**src/rtl/pmem_pkg.sv**
```systemverilog
// Shared definitions for the program-memory SFR port.
// Register select codes, CTRL bit positions and FSM state encodings.
package pmem_pkg;

    localparam logic [1:0] SEL_OFS_L = 2'd0;
    localparam logic [1:0] SEL_OFS_H = 2'd1;
    localparam logic [1:0] SEL_DATA  = 2'd2;
    localparam logic [1:0] SEL_CTRL  = 2'd3;

    localparam int CTRL_START   = 7;
    localparam int CTRL_BUSY    = 7;
    localparam int CTRL_ERR     = 6;
    localparam int CTRL_OVR     = 5;
    localparam int CTRL_AUTOINC = 0;

    typedef enum logic [1:0] {
        ST_IDLE = 2'd0,
        ST_RDW  = 2'd1,
        ST_WRP  = 2'd2,
        ST_WRW  = 2'd3
    } state_t;

endpackage

```
**src/rtl/pmem_sfr_port_if.sv**
```systemverilog
// CPU-side SFR bus of the program-memory port.
// The CPU is master; the port block is slave.
interface pmem_sfr_port_if;
    logic [1:0] sfr_sel;
    logic       sfr_we;
    logic       sfr_re;
    logic [7:0] sfr_wd;
    logic [7:0] sfr_rd;

    modport master (
        output sfr_sel, sfr_we, sfr_re, sfr_wd,
        input  sfr_rd
    );

    modport slave (
        input  sfr_sel, sfr_we, sfr_re, sfr_wd,
        output sfr_rd
    );
endinterface

```
**src/rtl/pmem_tmo_cnt.sv**
```systemverilog
// Access timeout counter: clear, enable, terminal count at all-ones.
// Used to abort a stalled controller handshake.
module pmem_tmo_cnt #(
    parameter int W = 12
) (
    input  logic clk,
    input  logic srst,
    input  logic clr,
    input  logic en,
    output logic tc
);

    logic [W-1:0] cnt;

    always_ff @(posedge clk) begin
        if (srst || clr) begin
            cnt <= '0;
        end else if (en) begin
            cnt <= cnt + 1'b1;
        end
    end

    assign tc = &cnt;

endmodule

```
**src/rtl/pmem_sfr_port.sv**
```systemverilog
// SFR front-end for program-memory reads and writes via an
// external controller, with auto-increment and timeout abort.
module pmem_sfr_port
    import pmem_pkg::*;
#(
    parameter int BIT_ADDR = 15,
    parameter int TMO_W    = 12
) (
    input  logic                clk,
    input  logic                srst,
    pmem_sfr_port_if.slave      sfr,
    output logic [BIT_ADDR-1:0] psofs,
    output logic                psr,
    output logic                psw,
    output logic [7:0]          wdat,
    input  logic                psrack,
    input  logic                ofs_inc,
    input  logic [7:0]          d_inst,
    output logic                irq_done
);

    state_t state, state_n;
    logic [7:0] rdbuf;
    logic autoinc, err, ovr;
    logic busy, waiting, tc;
    logic wr_l, wr_h, wr_d, wr_c;
    logic rd_start, wr_start, ovr_set;
    logic done, tmo_hit;
    logic [7:0] ofs_h;
    logic re_unused;

    assign re_unused = sfr.sfr_re;

    assign busy    = (state != ST_IDLE);
    assign waiting = (state == ST_RDW) || (state == ST_WRW);

    assign wr_l = sfr.sfr_we && (sfr.sfr_sel == SEL_OFS_L);
    assign wr_h = sfr.sfr_we && (sfr.sfr_sel == SEL_OFS_H);
    assign wr_d = sfr.sfr_we && (sfr.sfr_sel == SEL_DATA);
    assign wr_c = sfr.sfr_we && (sfr.sfr_sel == SEL_CTRL);

    assign rd_start = wr_c && sfr.sfr_wd[CTRL_START] && !busy;
    assign wr_start = wr_d && !busy;
    assign ovr_set  = busy && (wr_l || wr_h || wr_d ||
                      (wr_c && sfr.sfr_wd[CTRL_START]));

    pmem_tmo_cnt #(.W(TMO_W)) u_tmo (
        .clk  (clk),
        .srst (srst),
        .clr  (!busy),
        .en   (waiting),
        .tc   (tc)
    );

    always_ff @(posedge clk) begin
        if (srst) begin
            state <= ST_IDLE;
        end else begin
            state <= state_n;
        end
    end

    // A real acknowledge beats a timeout landing in the same cycle.
    always_comb begin
        state_n = state;
        done    = 1'b0;
        tmo_hit = 1'b0;
        unique case (state)
            ST_IDLE: begin
                if (rd_start) begin
                    state_n = ST_RDW;
                end else if (wr_start) begin
                    state_n = ST_WRP;
                end
            end
            ST_RDW: begin
                if (psrack) begin
                    done    = 1'b1;
                    state_n = ST_IDLE;
                end else if (tc) begin
                    tmo_hit = 1'b1;
                    state_n = ST_IDLE;
                end
            end
            ST_WRP: begin
                state_n = ST_WRW;
            end
            ST_WRW: begin
                if (ofs_inc) begin
                    done    = 1'b1;
                    state_n = ST_IDLE;
                end else if (tc) begin
                    tmo_hit = 1'b1;
                    state_n = ST_IDLE;
                end
            end
            default: state_n = ST_IDLE;
        endcase
    end

    assign psr = (state == ST_RDW);
    assign psw = (state == ST_WRP);

    always_ff @(posedge clk) begin
        if (srst) begin
            psofs    <= '0;
            wdat     <= 8'h00;
            rdbuf    <= 8'h00;
            autoinc  <= 1'b0;
            err      <= 1'b0;
            ovr      <= 1'b0;
            irq_done <= 1'b0;
        end else begin
            irq_done <= done || tmo_hit;
            // Accepted offset writes win over auto-increment.
            if (wr_l && !busy) begin
                psofs[7:0] <= sfr.sfr_wd;
            end else if (wr_h && !busy) begin
                psofs[BIT_ADDR-1:8] <= sfr.sfr_wd[BIT_ADDR-9:0];
            end else if (autoinc && ofs_inc) begin
                psofs <= psofs + 1'b1;
            end
            if (wr_start) begin
                wdat <= sfr.sfr_wd;
            end
            if ((state == ST_RDW) && psrack) begin
                rdbuf <= d_inst;
            end
            if (wr_c) begin
                autoinc <= sfr.sfr_wd[CTRL_AUTOINC];
            end
            if (tmo_hit) begin
                err <= 1'b1;
            end else if (wr_c && sfr.sfr_wd[CTRL_ERR]) begin
                err <= 1'b0;
            end
            if (ovr_set) begin
                ovr <= 1'b1;
            end else if (wr_c && sfr.sfr_wd[CTRL_OVR]) begin
                ovr <= 1'b0;
            end
        end
    end

    assign ofs_h = 8'(psofs >> 8);

    always_comb begin
        sfr.sfr_rd = 8'h00;
        unique case (sfr.sfr_sel)
            SEL_OFS_L: sfr.sfr_rd = psofs[7:0];
            SEL_OFS_H: sfr.sfr_rd = ofs_h;
            SEL_DATA:  sfr.sfr_rd = rdbuf;
            SEL_CTRL:  sfr.sfr_rd = {busy, err, ovr, 4'h0, autoinc};
            default:   sfr.sfr_rd = 8'h00;
        endcase
    end

endmodule

```
**src/flat_wrapper.sv**
```systemverilog
// flat-port wrapper written by rule: the top's interface ports become plain ports
module pmem_sfr_port_flat import pmem_pkg::*;
#(
    parameter int BIT_ADDR = 15,
    parameter int TMO_W    = 12
)
  (clk, srst, psofs, psr, psw, wdat, psrack, ofs_inc, d_inst, irq_done, sfr_sfr_sel, sfr_sfr_we, sfr_sfr_re, sfr_sfr_wd, sfr_sfr_rd);
  pmem_sfr_port_if sfr_i ();
  input  logic clk;
  input  logic srst;
  output logic [BIT_ADDR-1:0] psofs;
  output logic psr;
  output logic psw;
  output logic [7:0] wdat;
  input  logic psrack;
  input  logic ofs_inc;
  input  logic [7:0] d_inst;
  output logic irq_done;
  input wire logic [$bits(sfr_i.sfr_sel)-1:0] sfr_sfr_sel;
  input wire logic [$bits(sfr_i.sfr_we)-1:0] sfr_sfr_we;
  input wire logic [$bits(sfr_i.sfr_re)-1:0] sfr_sfr_re;
  input wire logic [$bits(sfr_i.sfr_wd)-1:0] sfr_sfr_wd;
  output wire logic [$bits(sfr_i.sfr_rd)-1:0] sfr_sfr_rd;
  assign sfr_i.sfr_sel = sfr_sfr_sel;
  assign sfr_i.sfr_we = sfr_sfr_we;
  assign sfr_i.sfr_re = sfr_sfr_re;
  assign sfr_i.sfr_wd = sfr_sfr_wd;
  assign sfr_sfr_rd = sfr_i.sfr_rd;
  pmem_sfr_port #(.BIT_ADDR(BIT_ADDR), .TMO_W(TMO_W)) u_core (.clk(clk), .srst(srst), .sfr(sfr_i), .psofs(psofs), .psr(psr), .psw(psw), .wdat(wdat), .psrack(psrack), .ofs_inc(ofs_inc), .d_inst(d_inst), .irq_done(irq_done));
endmodule
```
**config.mk**
```make
export PLATFORM = ihp-sg13g2
export DESIGN_NAME = pmem_sfr_port_flat
export DESIGN_NICKNAME = d
export VERILOG_FILES = /design/src/rtl/pmem_pkg.sv /design/src/rtl/pmem_sfr_port_if.sv /design/src/rtl/pmem_tmo_cnt.sv /design/src/rtl/pmem_sfr_port.sv /design/src/flat_wrapper.sv
export SDC_FILE = /design/constraint.sdc
export NUM_CORES = 1
export LEC_CHECK = 0
export BUFFER_PORTS_ARGS = -buffer_cell sg13g2_buf_2
export CAP_MARGIN = 5
export CORE_MARGIN = 20
export CORE_UTILIZATION = 45
export CTS_BUF_LIST = sg13g2_buf_4 sg13g2_buf_8
export CTS_CLUSTER_DIAMETER = 200
export DETAILED_ROUTE_END_ITERATION = 10
export PLACE_DENSITY = 0.78
export SYNTH_ARGS = -nofsm -noshare
export SYNTH_HDL_FRONTEND = slang
export SYNTH_SLANG_ARGS = --single-unit
```
**constraint.sdc**
```tcl
create_clock -name clk -period 1.2 [get_ports clk]
set_clock_uncertainty 0.2 [all_clocks]
set_input_delay 0.06 -clock clk [delete_from_list [all_inputs] [get_ports clk]]
set_output_delay 0.06 -clock clk [all_outputs]
set_load 0.02 [all_outputs]
```
Word level (Yosys, flattened, before mapping)
Index checks and enable logic that the tools add are counted.

cells by class
  add/subtract/negate cells = 2
  multiply operators = 0
  div/mod/pow operators = 0
  $lt $le $gt $ge = 0
  eq/ne operators = 8
  shifts and indexed selects = 0
  muxes and demuxes = 22
  bitwise logic cells = 1
  reductions and logical operators = 31

operator list
  cell                                           count
  case mux 8 bit (4 select lines)                1
  two-way mux 8 bit                              2
  adder 15 x 1 -> 15 bit, second input constant  1
  two-way mux 15 bit                             1
  logical AND 1 bit                              14
  adder 12 x 1 -> 12 bit, second input constant  1
  AND reduction 12 bit                           1
  two-way mux 2 bit                              5
  nonzero test 2 bit                             5
  two-way mux 1 bit                              9
  == test 2 bit, second input constant           4
  case mux 2 bit (4 select lines)                1
  two-way mux 7 bit                              1
  logical OR 1 bit                               6
  == test 2 x 1 -> 1 bit, second input constant  2
  logical NOT 2 bit                              2
  case mux 1 bit (2 select lines)                2
  AND reduction 2 bit                            2
  != test 3 x 1 -> 1 bit, second input constant  1
  != test 2 x 1 -> 1 bit, second input constant  1
  logical NOT 1 bit                              1
  inverter 1 bit                                 1

word-level totals
  bits in registers = 49
  latch bits = 0
  RAM bits = 0
  bits in read-only memories = 0
  bits of input ports = 24
  output and inout bits = 34
  word-level logic and storage cells = 74
  memories = 0

Depth between registers and ports, before layout
Gate-level depths: netlist (run 1).

  word-level depth = 7
  depth in mapped cells = 6
  mapped depth without buffers = 5

Modules after synthesis
Synthesis (run 1) repeated with hierarchy kept, for this count alone.

unflattened totals
  cells, all modules = 318
  area, all modules = 5056.5 um^2

by module, submodules not included
  module         instances  cells an instance  area an instance (um^2)  seq. area each (um^2)
  pmem_sfr_port  1          250                3895.3                   1812.6
  pmem_tmo_cnt   1          68                 1161.2                   587.9

Worst setup path before layout (run 1)
No wires, ideal clock.

  path kind = flip-flop to flip-flop
  start = reg u_core.psofs[0]
  end = reg u_core.psofs[14]
  setup time = 0.125 ns
  data arrival time = 0.940 ns
  required time = 0.875 ns
  path slack = -0.065 ns
  stages on the path, launching flop included = 6
  buffers on the path = 0
  clock period less this slack = 1.265 ns
  cells stage by stage = dfrbpq_1 -> and4_1 -> nand2_2 -> nor4_1 -> xnor2_1 -> a21oi_1

on the way
  cells in the longest elaborated chain, start to end = 3

ends and longest elaborated chain
  element                           line                  RTL
  start: declaration                pmem_sfr_port.sv:12   output logic [BIT_ADDR-1:0] psofs,
  start signal: assignment          pmem_sfr_port.sv:117  psofs[7:0] <= sfr.sfr_wd;
  start signal: indexed assignment  pmem_sfr_port.sv:119  psofs[BIT_ADDR-1:8] <= sfr.sfr_wd[BIT_ADDR-9:0];
  start signal: assignment          pmem_sfr_port.sv:121  psofs <= psofs + 1'b1;
  adder 15 x 1 -> 15 bit            pmem_sfr_port.sv:121
  two-way mux 15 bit                pmem_sfr_port.sv:120  end else if (autoinc && ofs_inc) begin
  two-way mux 7 bit                 pmem_sfr_port.sv:118  end else if (wr_h && !busy) begin

Every way passes these cells. The select of a mux whose other input is x is not followed.
A chain may end at the register's enable or synchronous reset.

Final worst setup path (run 1)
  start = reg u_core.psofs[1]
  end = reg u_core.psofs[13]

The elaborated chain is that of the path after synthesis.

==> results of run 1 <==
[final cells by class]
| type | instances | area share |
|---|---|---|
| multi-input combinational | 229 | 0.345 |
| sequential | 49 | 0.344 |
| timing repair buffer | 159 | 0.230 |
| tie | 49 | 0.0506 |
| clock buffer | 9 | 0.0186 |
| inverter | 6 | 0.00722 |
| clock inverter | 7 | 0.00542 |
[synth_stat cells]
| cell | number |
|---|---|
| dfrbpq_1 | 49 |
| nand2_1 | 43 |
| a21oi_1 | 39 |
| nor2_1 | 27 |
| o21ai_1 | 22 |
| xnor2_1 | 14 |
| nand3_1 | 12 |
| nand2b_1 | 10 |
| nor3_1 | 10 |
| buf_1 | 9 |
| nor2b_1 | 9 |
| xor2_1 | 9 |
| nand4_1 | 7 |
| inv_1 | 6 |
| nor4_1 | 6 |
| buf_2 | 4 |
| and2_1 | 3 |
| and3_1 | 3 |
| and4_1 | 3 |
| mux4_1 | 3 |
| mux2_1 | 2 |
| nor3_2 | 2 |
| a21o_1 | 1 |
| a221oi_1 | 1 |
| a22oi_1 | 1 |
| buf_8 | 1 |
| nand2_2 | 1 |
| nor4_2 | 1 |
| tiehi | 1 |
[worst max-delay path, delay by kind of cell (launching register included)]
family | cells | cell delay, ns
AND/OR/NAND/NOR | 3 | 0.45
buffers and inverters | 1 | 0.11
flip-flops | 1 | 0.20
XOR/XNOR | 1 | 0.12
AO/OA/AOI/OAI | 1 | 0.08
[logic make-up after synthesis]
| group | Yosys count | share of synthesized area |
|---|---|---|
| other cells | 1 | 0.00150 |
| buf+inv | 20 | 0.0326 |
| xor+xnor | 23 | 0.0690 |
| simple gates | 137 | 0.247 |
| mux | 5 | 0.0311 |
| flops | 49 | 0.496 |
| compound gates | 64 | 0.122 |
[layer usage]
metal	vias to the layer above	track usage
Metal4	2	0
Metal1	1446	-
Metal2	1294	0.209
Metal3	107	0.114
Metal5	-	0
[what timing repair did]
item,4_1_cts,5_1_grt
gates resized for setup,20,38
endpoints found under the setup margin,27,43
endpoints found under the hold margin,37,0
pin swaps,8,31
hold buffers,21,0
setup buffers,3,23
[how the worst min path moves through the flow]
stage / startpoint / endpoint / slack, ns / depth (start not counted)
2_1_floorplan: srst / u_core.psofs[2] / -0.08 / 1
3_3_place_gp: d_inst[3] / u_core.rdbuf[3] / 0.03 / 3
3_5_place_dp: d_inst[3] / u_core.rdbuf[3] / 0.04 / 3
4_1_cts: sfr_sfr_we / u_core.psofs[3] / 0.01 / 5
5_1_grt: sfr_sfr_we / u_core.ovr / 0.03 / 4
6_report: sfr_sfr_we / u_core.psofs[3] / 0.03 / 5
[report_power, final]
group          switching (mW)  internal [mW]
clock network           0.379          0.294
logic                   0.236          0.211
registers              0.0245           2.27
total                   0.639           2.77
[sequential cells by signal, indices dropped and copies added, names as in the netlist]
name              flops
u_core.autoinc        1
u_core.err            1
u_core.irq_done       1
u_core.ovr            1
u_core.psofs         15
u_core.rdbuf          8
u_core.state          2
u_core.u_tmo.cnt     12
u_core.wdat           8
==> results.md, run 1 <==
* Run status: complete, but fails checks
* Violations in the final reports: negative setup slack
* Number of design rule violations left after detail routing at 0
* Launching element type of the critical path: flip-flop
* Total of endpoints with negative setup slack in the final report at 17
* Critical register-to-register path startpoint: u_core.psofs[1]
* Width of the chip at 144 µm
* Logic depth of the worst register-to-register path at 6
* Critical setup path kind: reg -> reg
* Relative max-transition margin at 0.907
* Yosys warns at 1
* Count of buffers from port buffering at 56
* Worst Path Required at 1.11 ns
* WL Metal3 at 4910 µm
* Number of distinct standard cells referenced by the synthesized netlist at 29
* Leak Pwr at 244 nW
* Uppermost metal layer occupied by signal nets: Metal5
* Slew @ Worst Pin at 0.234 ns
* Clock buffers created by TritonCTS at 9
* I/O Pins at 58
* Effective utilization at floorplan at 0.477
* Ant. Diodes at 0
* Maximum fanout encountered on the critical timing path at 6
* Worst hold slack at 0.0278 ns
* Crit path capture type: flip-flop
* DPL Wire Length at 8620 µm
* Overflow left after global routing at 0
* Worst Setup Slack post-DPL at -0.0492 ns
* Final count of hold timing violations at 0
* Pre-antenna DRT Iters at 4
* Min setup slack post-route at -0.0859 ns
* Gp weighted congestion at 0.517
* Design area at 0.00703 mm²
* Number of levels in the clock H-tree at 3
* Endpoint of the worst-slack reg-to-reg timing path: u_core.psofs[13]
* Critical path, cell by cell: and4_1 -> nand2_2 -> buf_1 -> nor4_2 -> xnor2_1 -> a21oi_1
* Sequential-to-total area share from yosys stat at 0.496
* Final Critical Period at 1.29 ns
* Total negative slack at -0.512 ns
* Total standard cell area after synthesis at 0.00484 mm²
* Synth area leaders: dfrbpq_1 50%, a21oi_1 7.3%, nand2_1 6.5%
* Total Die Area at 0.0206 mm²
* Final std cells w/o fill at 508
* Wire length after detailed routing at 12200 µm
* Post-DRT Antenna Nets at 0
* Drt initial violations at 188
* Wire length on Metal4 at 674 µm
* Synthesis-to-layout area growth at 45.4%
* Max Transition Viols Final at 0
* Global router's overall resource usage at 0.0781
* Average cell area after synthesis at 16.2 µm²
* Reg2reg setup slack at -0.09 ns
* Worst min-delay path class: in -> reg
* Worst voltage drop across the vdd grid at 4410 µV
* Biggest area consumer among synthesized cells: dfrbpq_1
* Start point of the critical path: u_core.psofs[1]
* Latest clock arrival within the worst-skew pair at 0.24 ns
* Vias per std cell at 5.61
* Power density over the cells at 485 mW/mm²
* CTS max path bufs at 2
* Post-route total power at 3.41 mW
* Setup repair after global routing missed its margin: true
* CTS tree: done
* Ratio of cells with drive above 1 in the final layout at 0.262
* Number of max-fanout violations in the final report at 0
* Synth Register Bits at 49
* Number of tapcells at 0
* Worst stage delay on the critical path at 0.20 ns
* Wire per inst at 24.0 µm
* Fraction of post-synthesis cell area in the top cell type by area at 0.496
* Slowest cell on the critical path: dfrbpq_2
* Total of max-cap violations at 0
* Most used cells in the layout excluding fill and tap cells: 70 x buf_2, 57 x buf_1, 49 x tiehi
* Largest net degree at the start of global routing at 9
* Number of antenna violations at the first check in global routing at 0
* Filler Cells Inserted at 451
* Arrival time at the worst endpoint at 1.20 ns
* Sequential standard cell area at 0.00242 mm²
* Vertical die dimension at 144 µm
* Leading cell type in the layout, fill and taps excluded: buf_2
* Row cnt at 26
* Net count, final at 527
* Critical Path Sink: u_core.psofs[13]
* Gate Count Post-Synth at 299
* Maximum clock rate at 778 MHz
* TritonCTS Sinks at 49
* Total via count after detailed routing at 2849
* Inst Count DP at 447
* Post-layout util at 0.693
* Metal2 wire length at 6570 µm
* Area of the placeable core at 0.0101 mm²
* Cell at the root of the clock tree: buf_4
* Global-route wire length before repair at 17600 µm
* Vias in the first global route at 2736
* Placed cell areas at 0.00603 mm²
* Post-CTS clock slew at the launch and capture registers of the worst setup and hold paths at 0.05 ns
* Multi-input logic area at 0.00243 mm²
* Share of the clock period used by the worst path after layout at 1.07
Note: power is estimated with default switching activity, not from simulation.
==> inputs of run 2 (changes only) <==
--- a/config.mk
+++ b/config.mk
@@ -7,6 +7,7 @@
 export LEC_CHECK = 0
 export BUFFER_PORTS_ARGS = -buffer_cell sg13g2_buf_2
 export CAP_MARGIN = 5
+export CORE_ASPECT_RATIO = 2
 export CORE_MARGIN = 20
 export CORE_UTILIZATION = 45
 export CTS_BUF_LIST = sg13g2_buf_4 sg13g2_buf_8
==> results.md, run 2 (synthesis results as in run 1) <==
* Run status: complete, but fails checks
* Violations in the final reports: negative setup slack
* Post-CTS clock slew at the launch and capture registers of the worst setup and hold paths at 0.03 ns (-0.02 ns)
* Vias in the first global route at 2592 (-5.3%)
* Vertical die dimension at 187 µm (+30%)
* Relative max-transition margin at 0.906 (-0.00104)
* Number of max-fanout violations in the final report at 0 (unchanged)
* Crit path capture type: flip-flop
* Multi-input logic area at 0.00238 mm² (-1.9%)
* Number of antenna violations at the first check in global routing at 0 (unchanged)
* Final Critical Period at 1.25 ns (-0.0388 ns)
* Worst Setup Slack post-DPL at -0.0442 ns (+0.00507 ns)
* Leak Pwr at 264 nW (+8.4%)
* CTS max path bufs at 2 (unchanged)
* Net Switching at 0.666 mW (+4.3%)
* Ratio of cells with drive above 1 in the final layout at 0.228 (-0.0343)
* TritonCTS Sinks at 49 (unchanged)
* I/O Pins at 58 (unchanged)
* Total via count after detailed routing at 2760 (-3.1%)
* Filler Cells Inserted at 533 (+18%)
* Leading cell type in the layout, fill and taps excluded: buf_2
* Overflow left after global routing at 0 (unchanged)
* Latest clock arrival within the worst-skew pair at 0.18 ns (-0.06 ns)
* Min setup slack post-route at -0.0471 ns (+0.0388 ns)
* Wire length after detailed routing at 11700 µm (-3.9%)
* Worst voltage drop across the vdd grid at 5270 µV (+19%)
* Clock buffers created by TritonCTS at 9 (unchanged)
* Regs by FF count: u_core.psofs: 15 flops, u_core.u_tmo.cnt: 12 flops
* Critical setup path kind: reg -> reg
* Endpoint of the worst-slack reg-to-reg timing path: u_core.psofs[14]
* Area of the placeable core at 0.0105 mm² (+3.3%)
* Worst hold path cell count at 4 (-1)
* Max Transition Viols Final at 0 (unchanged)
* Worst stage delay on the critical path at 0.19 ns (about the same)
* Number of design rule violations left after detail routing at 0 (unchanged)
* Worst hold slack at 0.0300 ns (+0.00227 ns)
* Total of endpoints with negative setup slack in the final report at 6 (-11)
* Slew @ Worst Pin at 0.237 ns (+0.00261 ns)
* Critical register-to-register path startpoint: u_core.psofs[1]
* Maximum clock rate at 802 MHz (+3.1%)
* Internal at 3.03 mW (+9.2%)
* Share of power burned in combinational logic at 0.110 (-0.021)
* Global router's overall resource usage at 0.0781 (about the same)
* Vias per std cell at 5.51 (-1.8%)
* DPL Wire Length at 9100 µm (+5.5%)
* Min-delay src: sfr_sfr_sel[1]
* Reg2reg setup slack at -0.05 ns (+0.04 ns)
* Pre-antenna DRT Iters at 4 (unchanged)
* Worst Path Required at 1.05 ns (-0.06 ns)
* Power density over the cells at 537 mW/mm² (+11%)
* Width of the chip at 113 µm (-21%)
* Launching element type of the critical path: flip-flop
* Post-route total power at 3.69 mW (+8.3%)
* Slowest cell on the critical path: and4_1
* CTS tree: done
* Number of levels in the clock H-tree at 3 (unchanged)
* Most used cells in the layout excluding fill and tap cells: 69 x buf_2, 60 x buf_1, 49 x tiehi
* Logic depth of the worst register-to-register path at 5 (-1)
* Ant. Diodes at 0 (unchanged)
* Count of buffers from port buffering at 56 (unchanged)
* Share of the clock period used by the worst path after layout at 1.04 (-0.0323)
* Drt initial violations at 204 (+8.5%)
* Hold worst-path end: u_core.err
* Critical path, cell by cell: and4_1 -> nand2_2 -> nor4_2 -> xnor2_1 -> a21oi_1
* Sequential standard cell area at 0.00241 mm² (about the same)
* Number of tapcells at 0 (unchanged)
* Final count of hold timing violations at 0 (unchanged)
* Wire per inst at 23.4 µm (-2.6%)
* Setup repair after global routing missed its margin: true
* Synthesis-to-layout area growth at 42.2%
* Clock power frac at 0.268 (+0.071)
* Largest Register: u_core.psofs
* Cell at the root of the clock tree: buf_8
* Arrival time at the worst endpoint at 1.10 ns (-0.10 ns)
* Total Die Area at 0.0211 mm² (+2.4%)
* Maximum fanout encountered on the critical timing path at 7 (+1)
* Row cnt at 38 (+46%)
* Worst min-delay path class: in -> reg
* Post-DRT Antenna Nets at 0 (unchanged)
* Largest net degree at the start of global routing at 9 (unchanged)
* Gp weighted congestion at 0.546 (+5.7%)
* Net count, final at 520 (-1.3%)
* Effective utilization at floorplan at 0.462 (-0.0154)
* Number of flip-flops under the largest register name at 15 (unchanged)
* Total negative slack at -0.128 ns (+0.385 ns)
* Total of max-cap violations at 0 (unchanged)
* Switching portion of total power at 0.180 (-0.00691)
* Sequential fraction of design power at 0.622 (-0.050)
* Global-route wire length before repair at 17400 µm (-1.5%)
run 2: cell types whose count changed in the layout (fill, tap and decap cells not counted), moves of 3 or more:
cell,change
buf_1,+3
nor2b_1,+3
buf_8,+3
a21oi_1,+4
buf_4,-10
nor2b_2,-3
a21oi_2,-4
run 2: how the worst max path moves through the flow:
stage | end | slack [ns] | startpoint
after floorplan | u_core.wdat[7] | -0.01 | u_core.state[0]
after global placement | u_core.psofs[4] | -0.02 | u_core.psofs[0]
after detailed placement | u_core.psofs[4] | -0.04 | u_core.psofs[0]
after CTS | u_core.psofs[9] | -0.04 | u_core.psofs[1]
after global routing | u_core.psofs[14] | -0.12 | u_core.psofs[1]
final | u_core.psofs[14] | -0.05 | u_core.psofs[1]
run 2: cell type report:
type / count / share of cell area
Clock buffer: 9 / 0.0309
Multi-Input combinational cell: 229 / 0.346
Tie cell: 49 / 0.0517
Inverter: 6 / 0.00528
Sequential cell: 49 / 0.351
Timing Repair Buffer: 152 / 0.209
Clock inverter: 7 / 0.00554
run 2: power groups by stage:
stage,registers [mW],logic (mW),clock network (mW)
finish,2.30,0.406,0.990
global route,2.30,0.438,1.07
CTS,2.30,0.383,1.01
detailed placement,2.32,0.341,0
global placement,2.32,0.335,0
floorplan,2.35,0.160,0
run 2: what timing repair did:
item | in CTS | in global routing
hold buffers | 19 | 0
cloned | 0 | 0
gates resized for setup | 6 | 26
endpoints found under the hold margin | 35 | 0
setup buffers | 2 | 11
setup endpoints to repair | 15 | 39
pin swaps | 7 | 25
run 2: metrics by stage:
stage	std cells	util	area, µm²
floorplan	347	-	5200
global placement	454	0.579	6070
detailed placement	454	0.579	6070
CTS	491	0.635	6660
global route	501	0.656	6880
finish	501	0.656	6880
run 2: critical path, delay by kind of cell (launching register included):
family / cells / cell delay [ns]
and+or+nand+nor: 3 / 0.52
DFF: 1 / 0.18
xor gates and xnor gates: 1 / 0.13
AOI/OAI and AO/OA: 1 / 0.09
run 2: layer usage:
| metal | vias up | wire, µm | GRT usage |
|---|---|---|---|
| Metal4 | 0 | 448 | 0 |
| Metal1 | 1425 | - | - |
| Metal5 | - | 0 | 0 |
| Metal3 | 95 | 4230 | 0.0946 |
| Metal2 | 1240 | 7020 | 0.236 |
==> inputs of run 3 (changes only) <==
--- a/config.mk
+++ b/config.mk
@@ -17,3 +17,4 @@
 export SYNTH_ARGS = -nofsm -noshare
 export SYNTH_HDL_FRONTEND = slang
 export SYNTH_SLANG_ARGS = --single-unit
+export TNS_END_PERCENT = 1
==> results.md, run 3 (synthesis results as in run 1) <==
* Vias in the first global route at 2557 (-1.4%)
* Leading cell type in the layout, fill and taps excluded: buf_2
* Critical setup path kind: reg -> reg
* Largest Register: u_core.psofs
* Setup repair after global routing missed its margin: true
* Wire length after detailed routing at 11900 µm (+1.9%)
* Min setup slack post-route at -0.0517 ns (-0.00462 ns)
* Slew @ Worst Pin at 0.219 ns (-0.0174 ns)
* Worst Setup Slack post-DPL at -0.0817 ns (-0.0376 ns)
* Final Critical Period at 1.25 ns (+0.00462 ns)
* Inst Count DP at 457 (+0.66%)
* Most used cell, CP: buf_1
* Global router's overall resource usage at 0.0816 (+0.00354)
* Worst stage delay on the critical path at 0.20 ns (about the same)
* Vertical die dimension at 187 µm (unchanged)
* Synthesis-to-layout area growth at 42.8%
* Number of tapcells at 0 (unchanged)
* Overflow left after global routing at 0 (unchanged)
* Share of the clock period used by the worst path after layout at 1.04 (+0.00385)
* Post-route total power at 3.71 mW (+0.52%)
* TritonCTS Sinks at 49 (unchanged)
* Violations in the final reports: negative setup slack
* Worst path bufs/invs at 2 (+2)
* Area of the placeable core at 0.0105 mm² (unchanged)
* Global-route wire length before repair at 18000 µm (+3.5%)
* Wire per inst at 24.0 µm (+2.8%)
* Max Transition Viols Final at 0 (unchanged)
* Worst Path Required at 1.05 ns (about the same)
* Total Die Area at 0.0211 mm² (unchanged)
* Effective utilization at floorplan at 0.462 (unchanged)
* Pre-antenna DRT Iters at 4 (unchanged)
* Row cnt at 38 (unchanged)
* Critical path, cell by cell: and4_1 -> nand2_2 -> buf_1 -> buf_1 -> nand2b_1 -> o21ai_1 -> a221oi_1
* I/O Pins at 58 (unchanged)
* DPL Wire Length at 9370 µm (+3.0%)
* Final count of hold timing violations at 0 (unchanged)
* Post-DRT Antenna Nets at 0 (unchanged)
* Run status: complete, but fails checks
* CTS tree: done
* Ratio of cells with drive above 1 in the final layout at 0.243 (+0.0159)
* Relative max-transition margin at 0.912 (+0.00693)
* Arrival time at the worst endpoint at 1.10 ns (about the same)
* Gp weighted congestion at 0.549 (+0.51%)
* Power density over the cells at 538 mW/mm² (about the same)
* Count of buffers from port buffering at 56 (unchanged)
* Total of max-cap violations at 0 (unchanged)
* Width of the chip at 113 µm (unchanged)
* Number of flip-flops under the largest register name at 15 (unchanged)
* Latest clock arrival within the worst-skew pair at 0.18 ns (about the same)
* Crit path capture type: flip-flop
* Number of antenna violations at the first check in global routing at 0 (unchanged)
* Ant. Diodes at 0 (unchanged)
* Cell at the root of the clock tree: buf_8
* Final std cells w/o fill at 497 (-0.80%)
* Regs by FF count: u_core.psofs: 15 flops, u_core.u_tmo.cnt: 12 flops
* Worst hold slack at 0.0413 ns (+0.0113 ns)
* CTS max path bufs at 2 (unchanged)
* Slowest cell on the critical path: and4_1
* Maximum clock rate at 799 MHz (-0.37%)
* Launching element type of the critical path: flip-flop
* Net count, final at 516 (-0.77%)
* Number of max-fanout violations in the final report at 0 (unchanged)
* Placed cell areas at 0.00612 mm² (+0.81%)
* Largest net degree at the start of global routing at 9 (unchanged)
* Worst min-delay path class: in -> reg
* Total of endpoints with negative setup slack in the final report at 8 (+2)
* Post-CTS clock slew at the launch and capture registers of the worst setup and hold paths at 0.03 ns (about the same)
* Total negative slack at -0.227 ns (-0.0994 ns)
* Leak Pwr at 273 nW (+3.2%)
* Most used cells in the layout excluding fill and tap cells: 73 x buf_2, 49 x buf_1, 49 x tiehi
* Maximum fanout encountered on the critical timing path at 7 (unchanged)
* Number of levels in the clock H-tree at 3 (unchanged)
* Cell type group with the largest total delay on the critical path: simple AND/OR/NAND/NOR gates
* Drt initial violations at 158 (-23%)
* Design area at 0.00691 mm² (+0.42%)
* Post-layout util at 0.659 (+0.00277)
* Number of design rule violations left after detail routing at 0 (unchanged)
* Clock buffers created by TritonCTS at 9 (unchanged)
* Worst voltage drop across the vdd grid at 4960 µV (-5.9%)
* Total via count after detailed routing at 2709 (-1.8%)
* Vias per std cell at 5.45 (-1.1%)
-- run 3: worst paths after layout --
kind / start / to / slack, ns / depth (start not counted)
worst max-delay path: u_core.autoinc / u_core.psofs[4] / -0.05 / 7
worst min-delay path: sfr_sfr_sel[0] / u_core.err / 0.04 / 4
worst max register to register: u_core.autoinc / u_core.psofs[4] / -0.05 / 7
worst min register to register: u_core.rdbuf[7] / u_core.rdbuf[7] / 0.11 / 2
-- run 3: repair_timing --
item / CTS / global route
endpoints found under the hold margin: 34 / 1
pin swaps: 10 / 19
hold buffers: 19 / 1
setup endpoints to repair: 31 / 48
resized for setup: 18 / 23
setup buffers: 3 / 2
-- run 3: power by group --
part / internal, mW / switching, mW
Sequential: 2.28 / 0.0187
Combinational: 0.192 / 0.226
Clock: 0.569 / 0.431
Total: 3.04 / 0.676
-- run 3: area by class of cell --
cell class / count / area, µm²
Sequential cell: 49 / 2410
Multi-Input combinational cell: 229 / 2400
Inverter: 6 / 38.1
Tie cell: 49 / 356
Clock buffer: 9 / 212
Clock inverter: 7 / 38.1
Fill cell: 486 / 3570
Timing Repair Buffer: 148 / 1450
-- run 3: worst register-to-register path, stage delays in order, from the launching register on --
cell,delay (ns)
dfrbpq_1,0.18
and4_1,0.20
nand2_2,0.16
buf_1,0.11
buf_1,0.06
nand2b_1,0.08
o21ai_1,0.04
a221oi_1,0.08
-- run 3: layer usage --
layer | GRT usage | vias to the layer above | wire (µm)
Metal1 | - | 1417 | -
Metal5 | 0 | - | 0
Metal4 | 0.00876 | 0 | 995
Metal3 | 0.0925 | 97 | 3990
Metal2 | 0.246 | 1195 | 6940
